===== src/rtl/tile_pixel_generator.sv =====
// Tile/text-mode pixel generator: maps VGA coordinates through scale and scroll into a
// tile map and fetches tile, attribute, font and palette over a four-step sub-pixel schedule.
module tile_pixel_generator #(
  parameter int COL_BITS    = 6,
  parameter int ROW_BITS    = 5,
  parameter int SCALE_SHIFT = 1
) (
  input  logic                         clk,
  input  logic                         rst,
  input  logic [2:0]                   divider_count,
  input  logic                         vga_blank,
  input  logic [9:0]                   cycle,
  input  logic [8:0]                   scanline,
  input  logic [9:0]                   scroll_x,
  input  logic [8:0]                   scroll_y,
  input  logic                         mode,
  output logic [COL_BITS+ROW_BITS-1:0] tile_memory_read_addr,
  output logic                         tile_memory_read_enable,
  input  logic [7:0]                   tile_memory_read_data,
  output logic [COL_BITS+ROW_BITS-1:0] attribute_memory_read_addr,
  output logic                         attribute_memory_read_enable,
  input  logic [7:0]                   attribute_memory_read_data,
  output logic [11:0]                  font_memory_read_addr,
  output logic                         font_memory_read_enable,
  input  logic [7:0]                   font_memory_read_data,
  output logic [3:0]                   color_memory_read_addr,
  output logic                         color_memory_read_enable,
  input  logic [7:0]                   color_memory_read_data,
  output logic [7:0]                   pixel_data,
  output logic                         pixel_valid
);

  localparam int AW  = COL_BITS + ROW_BITS;
  localparam int SXW = COL_BITS + 3;
  localparam int SYW = ROW_BITS + 3;

  // Tracks how far the current fetch has progressed in order, so a pixel is only
  // presented after an uninterrupted 0->3 sequence.
  typedef enum logic [1:0] {PH_IDLE, PH_S0, PH_S1, PH_S2} phase_e;

  phase_e          phase_q, phase_d;
  logic            have_pixel_q, have_pixel_d;
  logic            mode_q, mode_d;
  logic [2:0]      fine_col_q, fine_col_d;
  logic [2:0]      fine_row_q, fine_row_d;
  logic            blank_q, blank_d;
  logic [7:0]      tile_q, tile_d;
  logic [7:0]      attr_q, attr_d;
  logic [7:0]      p0_q, p0_d;
  logic [AW-1:0]   map_addr_q, map_addr_d;
  logic            map_en_q, map_en_d;
  logic [11:0]     font_addr_q, font_addr_d;
  logic            font_en_q, font_en_d;
  logic [3:0]      color_addr_q, color_addr_d;
  logic            color_en_q, color_en_d;
  logic [7:0]      pixel_data_q, pixel_data_d;
  logic            pixel_valid_q, pixel_valid_d;

  logic [SXW-1:0]  sx;
  logic [SYW-1:0]  sy;
  logic [2:0]      bit_sel;

  always_comb begin
    // NOTE: every signal gets a default before the case, so no path leaves one unassigned
    // and no latch can be inferred.
    phase_d       = phase_q;
    have_pixel_d  = have_pixel_q;
    mode_d        = mode_q;
    fine_col_d    = fine_col_q;
    fine_row_d    = fine_row_q;
    blank_d       = blank_q;
    tile_d        = tile_q;
    attr_d        = attr_q;
    p0_d          = p0_q;
    map_addr_d    = map_addr_q;
    map_en_d      = 1'b0;
    font_addr_d   = font_addr_q;
    font_en_d     = 1'b0;
    color_addr_d  = color_addr_q;
    color_en_d    = 1'b0;
    pixel_data_d  = pixel_data_q;
    pixel_valid_d = 1'b0;

    // Truncating sums give the map wrap-around for free.
    sx      = SXW'(cycle >> SCALE_SHIFT) + SXW'(scroll_x);
    sy      = SYW'(scanline >> SCALE_SHIFT) + SYW'(scroll_y);
    bit_sel = ~fine_col_q;

    case (divider_count)
      3'd0: begin
        mode_d     = mode;
        fine_col_d = sx[2:0];
        fine_row_d = sy[2:0];
        blank_d    = vga_blank;
        map_addr_d = {sy[SYW-1:3], sx[SXW-1:3]};
        map_en_d   = 1'b1;
        if (have_pixel_q) begin
          pixel_data_d  = blank_q ? 8'h00 : color_memory_read_data;
          pixel_valid_d = 1'b1;
        end
        have_pixel_d = 1'b0;
        phase_d      = PH_S0;
      end
      3'd1: begin
        tile_d      = tile_memory_read_data;
        attr_d      = attribute_memory_read_data;
        font_addr_d = {tile_memory_read_data, fine_row_q, 1'b0};
        font_en_d   = 1'b1;
        phase_d     = (phase_q == PH_S0) ? PH_S1 : PH_IDLE;
      end
      3'd2: begin
        p0_d = font_memory_read_data;
        if (mode_q) begin
          font_addr_d = {tile_q, fine_row_q, 1'b1};
          font_en_d   = 1'b1;
        end
        phase_d = (phase_q == PH_S1) ? PH_S2 : PH_IDLE;
      end
      3'd3: begin
        if (mode_q)
          color_addr_d = {attr_q[1:0], font_memory_read_data[bit_sel], p0_q[bit_sel]};
        else
          color_addr_d = p0_q[bit_sel] ? attr_q[7:4] : attr_q[3:0];
        color_en_d = 1'b1;
        if (phase_q == PH_S2) have_pixel_d = 1'b1;
        phase_d = PH_IDLE;
      end
      default: ;
    endcase
  end

  // NOTE: sequential state uses non-blocking assignments so every flop samples the
  // pre-edge values computed above.
  always_ff @(posedge clk) begin
    if (rst) begin
      phase_q       <= PH_IDLE;
      have_pixel_q  <= 1'b0;
      mode_q        <= 1'b0;
      fine_col_q    <= 3'd0;
      fine_row_q    <= 3'd0;
      blank_q       <= 1'b0;
      tile_q        <= 8'h00;
      attr_q        <= 8'h00;
      p0_q          <= 8'h00;
      map_addr_q    <= '0;
      map_en_q      <= 1'b0;
      font_addr_q   <= 12'h000;
      font_en_q     <= 1'b0;
      color_addr_q  <= 4'h0;
      color_en_q    <= 1'b0;
      pixel_data_q  <= 8'h00;
      pixel_valid_q <= 1'b0;
    end else begin
      phase_q       <= phase_d;
      have_pixel_q  <= have_pixel_d;
      mode_q        <= mode_d;
      fine_col_q    <= fine_col_d;
      fine_row_q    <= fine_row_d;
      blank_q       <= blank_d;
      tile_q        <= tile_d;
      attr_q        <= attr_d;
      p0_q          <= p0_d;
      map_addr_q    <= map_addr_d;
      map_en_q      <= map_en_d;
      font_addr_q   <= font_addr_d;
      font_en_q     <= font_en_d;
      color_addr_q  <= color_addr_d;
      color_en_q    <= color_en_d;
      pixel_data_q  <= pixel_data_d;
      pixel_valid_q <= pixel_valid_d;
    end
  end

  assign tile_memory_read_addr        = map_addr_q;
  assign tile_memory_read_enable      = map_en_q;
  assign attribute_memory_read_addr   = map_addr_q;
  assign attribute_memory_read_enable = map_en_q;
  assign font_memory_read_addr        = font_addr_q;
  assign font_memory_read_enable      = font_en_q;
  assign color_memory_read_addr       = color_addr_q;
  assign color_memory_read_enable     = color_en_q;
  assign pixel_data                   = pixel_data_q;
  assign pixel_valid                  = pixel_valid_q;

endmodule

===== config.mk =====
export PLATFORM = ihp-sg13g2
export DESIGN_NAME = tile_pixel_generator
export DESIGN_NICKNAME = d
export VERILOG_FILES = /design/src/rtl/tile_pixel_generator.sv
export SDC_FILE = /design/constraint.sdc
export NUM_CORES = 1
export LEC_CHECK = 0
export BUFFER_PORTS_ARGS = -buffer_cell sg13g2_buf_2
export CORE_MARGIN = 25
export CORE_UTILIZATION = 54
export DETAILED_ROUTE_END_ITERATION = 6
export PLACE_DENSITY = 0.83
export SLEW_MARGIN = 10
export SYNTH_ARGS = -nofsm -noshare
export SYNTH_HDL_FRONTEND = slang
export SYNTH_SLANG_ARGS = --single-unit

===== constraint.sdc =====
create_clock -name clk -period 1.9 [get_ports clk]
set_input_delay 0.475 -clock clk [delete_from_list [all_inputs] [get_ports clk]]
set_output_delay 0.475 -clock clk [all_outputs]
set_load 0.05 [all_outputs]

**Yosys cells after proc, flatten, opt, wreduce, memory -nomap -nowiden**

Cells that the tools add are included.
W data, S select, Z words.

- $add $sub $neg: 2
- Equal/unequal tests: 8
- $lt $le $gt $ge: 1
- Multiplexer cells: 19
- Bitwise operators: 2
- Reductions and logical operators: 8

Operators by type and width:

| operator | number |
|---|---|
| $pmux W12 S2 | 1 |
| $mux W12 | 1 |
| $add A9 B9 Y9 | 1 |
| $add A8 B8 Y8 | 1 |
| $mux W4 | 2 |
| $mux W8 | 1 |
| $pmux W2 S4 | 1 |
| $mux W1 | 7 |
| $bmux W1 S3 | 2 |
| $eq A3 B2 Y1 const B | 2 |
| $reduce_and A2 Y1 | 3 |
| $eq A2 B2 Y1 const B | 2 |
| $lt A3 B4 Y1 const B | 1 |
| $mux W2 | 2 |
| $ne A2 B2 Y1 const B | 2 |
| $pmux W1 S2 | 2 |
| $reduce_bool A2 Y1 | 2 |
| $reduce_bool A4 Y1 | 1 |
| $eq A3 B1 Y1 const B | 1 |
| $logic_not A3 Y1 | 1 |
| $not A3 Y3 | 1 |
| $eq A2 B1 Y1 const B | 1 |
| $reduce_or A2 Y1 | 1 |
| $not A1 Y1 | 1 |

- Word-level logic and storage cells: 57
- Output and inout bits: 51
- Input port bits: 77
- Flip-flop bits (word level): 74

**Depth between registers and ports, before layout**

- Depth in word-level cells: 5
- Mapped depth: 9
- Depth with buffers taken out: 7

**Worst setup path before layout**

Ideal clock, no wire load.

- Kind: input port to flip-flop
- Start: in cycle[2]
- End: reg map_addr_q[4], in the netlist attribute_memory_read_addr[4]
- Path slack: 0.249 ns
- Cell stages on the path: 7
- Required time: 1.781 ns
- Path buffers: 0
- Arrival: 1.532 ns
- Path through: or2_1 > a221oi_1 > o21ai_1 > a221oi_1 > a221oi_1 > xnor2_1 > a21o_1

- Word-level cells in the longest chain between the ends: 1

Ends and longest elaborated chain:

| element | RTL line | source |
|---|---|---|
| start, declared | 12 | `input logic [9:0] cycle,` |
| $add A9 B9 Y9 | 85 | `sx = SXW'(cycle >> SCALE_SHIFT) + SXW'(scroll_x);` |
| end signal, assigned | 163 | `map_addr_q <= map_addr_d;` |
| end, declared | 50 | `logic [AW-1:0] map_addr_q, map_addr_d;` |

No other way between the ends.
A chain may end at the register's enable or synchronous reset.

**Final worst setup path**

- Start: in cycle[2]
- End: reg map_addr_q[5], in the netlist attribute_memory_read_addr[5]

Same word-level chain as after synthesis.

==> summary.md <==
For the number of hold violations in the final report, the log shows 0. The critical path is of the in2reg type. The wire-length estimate of the detail-placed layout is 13,560 um. CTS saw 74 sinks. Among all flip-flop cells after synthesis, the most frequent one is sg13g2_dfrbpq_1.

In the layout the commonest cells are sg13g2_buf_2 (124), sg13g2_nand2_1 (115), sg13g2_a21oi_1 (78), sg13g2_dfrbpq_1 (74), sg13g2_tiehi (74). The floorplan step defined a die boundary enclosing 0.02830 mm^2. Setup violations remaining at the end of the flow were counted as 0. The tree is rooted in a sg13g2_buf_4.

In this run the worst path has a maximum fanout of 3. Summed over all cells, the static leakage comes to 284.2 nW. Counting every instance in the synthesized netlist gives 500. At the end of routability-driven placement, the weighted congestion stood at 0.5670. In this run, distinct cell masters in the synthesized netlist total 29. For the initial core utilization, the log shows 0.5660.

The tools report the global route total overflow as 0. Walking the worst path, the cells encountered are buf_2 > or2_1 > a221oi_1 > o21ai_1 > a221oi_1 > buf_1 > o21ai_1 > or4_1 > nand3_1. The number of buffers inserted during clock tree synthesis was 17; the final worst-path cycle share was 0.7795. TritonCTS built the clock tree. The H-tree was split into 4 levels. Sorting the synthesized cells by area gives the leading types as sg13g2_dfrbpq_1 (48%), sg13g2_nand2_1 (11%), sg13g2_a21oi_1 (9.4%). Summed over all failing endpoints, the final setup total negative slack is 0 ns. The clock period could shrink to 1.481 ns. In this run the core area contains 30 standard-cell rows. On the worst path, the slowest cell contributes a delay of 0.23 ns. The tools report the wire length of the first global-routing pass as 25,440 um. Across the VDD grid, the largest voltage drop is 11.65 mV.

The largest clock skew in the final design is 0.002207 ns, and the die extent in x is 168.2 um. The run gives 0.07948 as the all-layer global routing usage. The run finished, with violations left. The arrival time of the worst setup path came out at 1.69 ns. The fraction of final layout cells sized beyond drive strength 1 is 0.2014. The longest clock path from root to sink contains 2 buffers.

The tools report the number of max-fanout violations in the final report as 1. For this design the top-level I/O count stands at 128. The post-detailed-route wirelength per cell is 23.24 um, and the count of yosys warnings during synthesis is 1.

The final layout contains routed wiring with a total length of 16,500 um. Highest-delay cell along the critical path: sg13g2_a221oi_1. After routing the design area is 0.009551 mm^2.

Setup repair after global routing left no endpoint under its margin. The worst hold path class was reg2reg. The detail route stage leaves a number of antenna-violating nets equal to 0.

A synthesized cell averages 15.10 um^2. The repair_antennas step left the layout with diodes totalling 0. Max-slew headroom at the worst pin: 0.8804. The number of DRC violations after detailed-routing iteration 0 was 320; the y dimension of the die was 168.2 um. Entering global routing, the biggest net connects 17 pins.

The via count normalized by instance count was 5.411. For the number of antenna violations at the first check in global routing, the log shows 0. The inserted tap cell count is 0. The first-pass iteration count of the detailed router is 4, and the register bit total from synthesis is 74. STA puts the critical path data required time at 2.11 ns. Fill cells in the final layout number 660.

STA classifies the critical path startpoint as an input pin. For the clock latency reported for the late side of the worst-skew pair, the log shows 0.33 ns. Input and output buffers added on the ports amount to 123. The logs give 3,842 for the vias after detailed routing and 0 for the final routed DRC violation total. The sequential cell area fraction in the yosys report was 0.4803. The region available for standard cell placement spans 0.01334 mm^2. The post-CTS resize count is 0, and the via count of the first global-routing pass is 3,829. In this run the cell area measured after placement is 0.009126 mm^2. Leading area contributor after synthesis: sg13g2_dfrbpq_1. The transition time at the pin with the least slew margin works out to 0.2998 ns. The tool flagged a number of max-cap violations equal to 0. For this design, the CTS-stage hold fixing added 0 buffers. The final layout contains 783 nets.

The leading cell type in the layout, fill and taps excluded was sg13g2_buf_2. For this design the ratio of total power to cell area is 378.4 mW/mm^2. The run gives 0 as the final number of max-transition violations. STA classifies the critical path endpoint as a flip-flop. The logs give 0.007548 mm^2 for the synthesized area and 0 for the count of buffers added by post-CTS timing repair for setup. Relative to the synthesized area, the layout overhead comes to 26.54%.

Share of Yosys cell area claimed by the top area cell type: 0.4803. The final reports fail on fanout limit. The clock-pin slew on the worst setup and hold paths is 0.03 ns. Based on the critical path, the design can be clocked at up to 0.6752 GHz.
==> synth_stat cells, types with 3 or more instances <==
cell / number
sg13g2_a21o_1: 3
sg13g2_a21oi_1: 78
sg13g2_a221oi_1: 5
sg13g2_a22oi_1: 5
sg13g2_and2_1: 12
sg13g2_and3_1: 3
sg13g2_buf_1: 46
sg13g2_dfrbpq_1: 74
sg13g2_inv_1: 7
sg13g2_mux2_1: 6
sg13g2_mux4_1: 4
sg13g2_nand2_1: 115
sg13g2_nand2b_1: 11
sg13g2_nand3_1: 9
sg13g2_nand3b_1: 11
sg13g2_nand4_1: 3
sg13g2_nor2_1: 33
sg13g2_nor2b_1: 5
sg13g2_o21ai_1: 25
sg13g2_or2_1: 10
sg13g2_xnor2_1: 22
sg13g2_xor2_1: 4
==> cell families after synthesis <==
family          synth area share
buf+inv                  0.05168
other cells            0.0009616
simple gates              0.2368
xor+xnor                 0.05000
mux                      0.03462
compound gates            0.1457
flops                     0.4803
==> path summary, 6_finish.rpt <==
check | slack, ns | start | end | cells past startpoint
setup reg to reg | 0.58 | fine_col_q[0]$_SDFFE_PP0P_ | color_memory_read_addr[1]$_SDFFE_PP0P_ | 7
setup / recovery | 0.42 | cycle[2] | attribute_memory_read_addr[5]$_SDFFE_PP0P_ | 9
hold / removal | 0.29 | fine_row_q[2]$_SDFFE_PP0P_ | fine_row_q[2]$_SDFFE_PP0P_ | 2
hold reg to reg | 0.29 | fine_row_q[2]$_SDFFE_PP0P_ | fine_row_q[2]$_SDFFE_PP0P_ | 2
==> critical path, delay by kind of cell <==
family / cells / cell delay [ns]
buffers and inverters: 2 / 0.21
AND/OR/NAND/NOR: 3 / 0.33
AO/OA/AOI/OAI: 4 / 0.68
==> flip-flops by register name (all words and copies together), names as in the netlist, 2 cells and up <==
| signal | flops |
|---|---|
| fine_row_q | 3 |
| attr_q | 8 |
| pixel_data | 8 |
| tile_q | 8 |
| attribute_memory_read_addr | 11 |
| color_memory_read_addr | 4 |
| phase_q | 2 |
| fine_col_q | 3 |
| p0_q | 8 |
| font_memory_read_addr | 12 |
==> cell type report <==
type | count | area (um^2) | share of cell area
flip-flops and latches | 74 | 3625 | 0.3796
tie cells | 74 | 537.1 | 0.05623
inverters | 7 | 38.10 | 0.003989
clock inverters | 6 | 32.66 | 0.003419
multi-input cells | 370 | 3525 | 0.3691
repair buffers | 162 | 1401 | 0.1467
clock buffers | 17 | 391.9 | 0.04103
==> through the flow <==
| stage | worst slack (ns) | cells | hold slack, ns | power, mW | util |
|---|---|---|---|---|---|
| 2_1_floorplan | 0.2495 | 573 | 0.2735 | 2.445 | - |
| 5_1_grt | 0.3588 | 710 | 0.2938 | 3.740 | 0.7162 |
| 4_1_cts | 0.4390 | 710 | 0.2950 | 3.633 | 0.7162 |
| 3_5_place_dp | 0.08865 | 687 | 0.2867 | 2.575 | 0.6844 |
| 3_3_place_gp | 0.1266 | 687 | 0.2813 | 2.561 | 0.6844 |
| 6_report | 0.4189 | 710 | 0.2909 | 3.614 | 0.7162 |
==> power by group <==
part	total (mW)	internal, mW	switching, mW
registers	2.18	2.16	0.0190
logic	0.376	0.150	0.226
clock network	1.06	0.643	0.413
==> layer usage <==
metal | track usage | vias to the layer above | routed length [um]
Metal5 | 0 | - | 0
Metal4 | 0.0006317 | 0 | 449
Metal3 | 0.1232 | 101 | 7264
Metal2 | 0.2029 | 1683 | 8785
Metal1 | - | 2058 | -
Note: power is estimated with default switching activity, not from simulation.
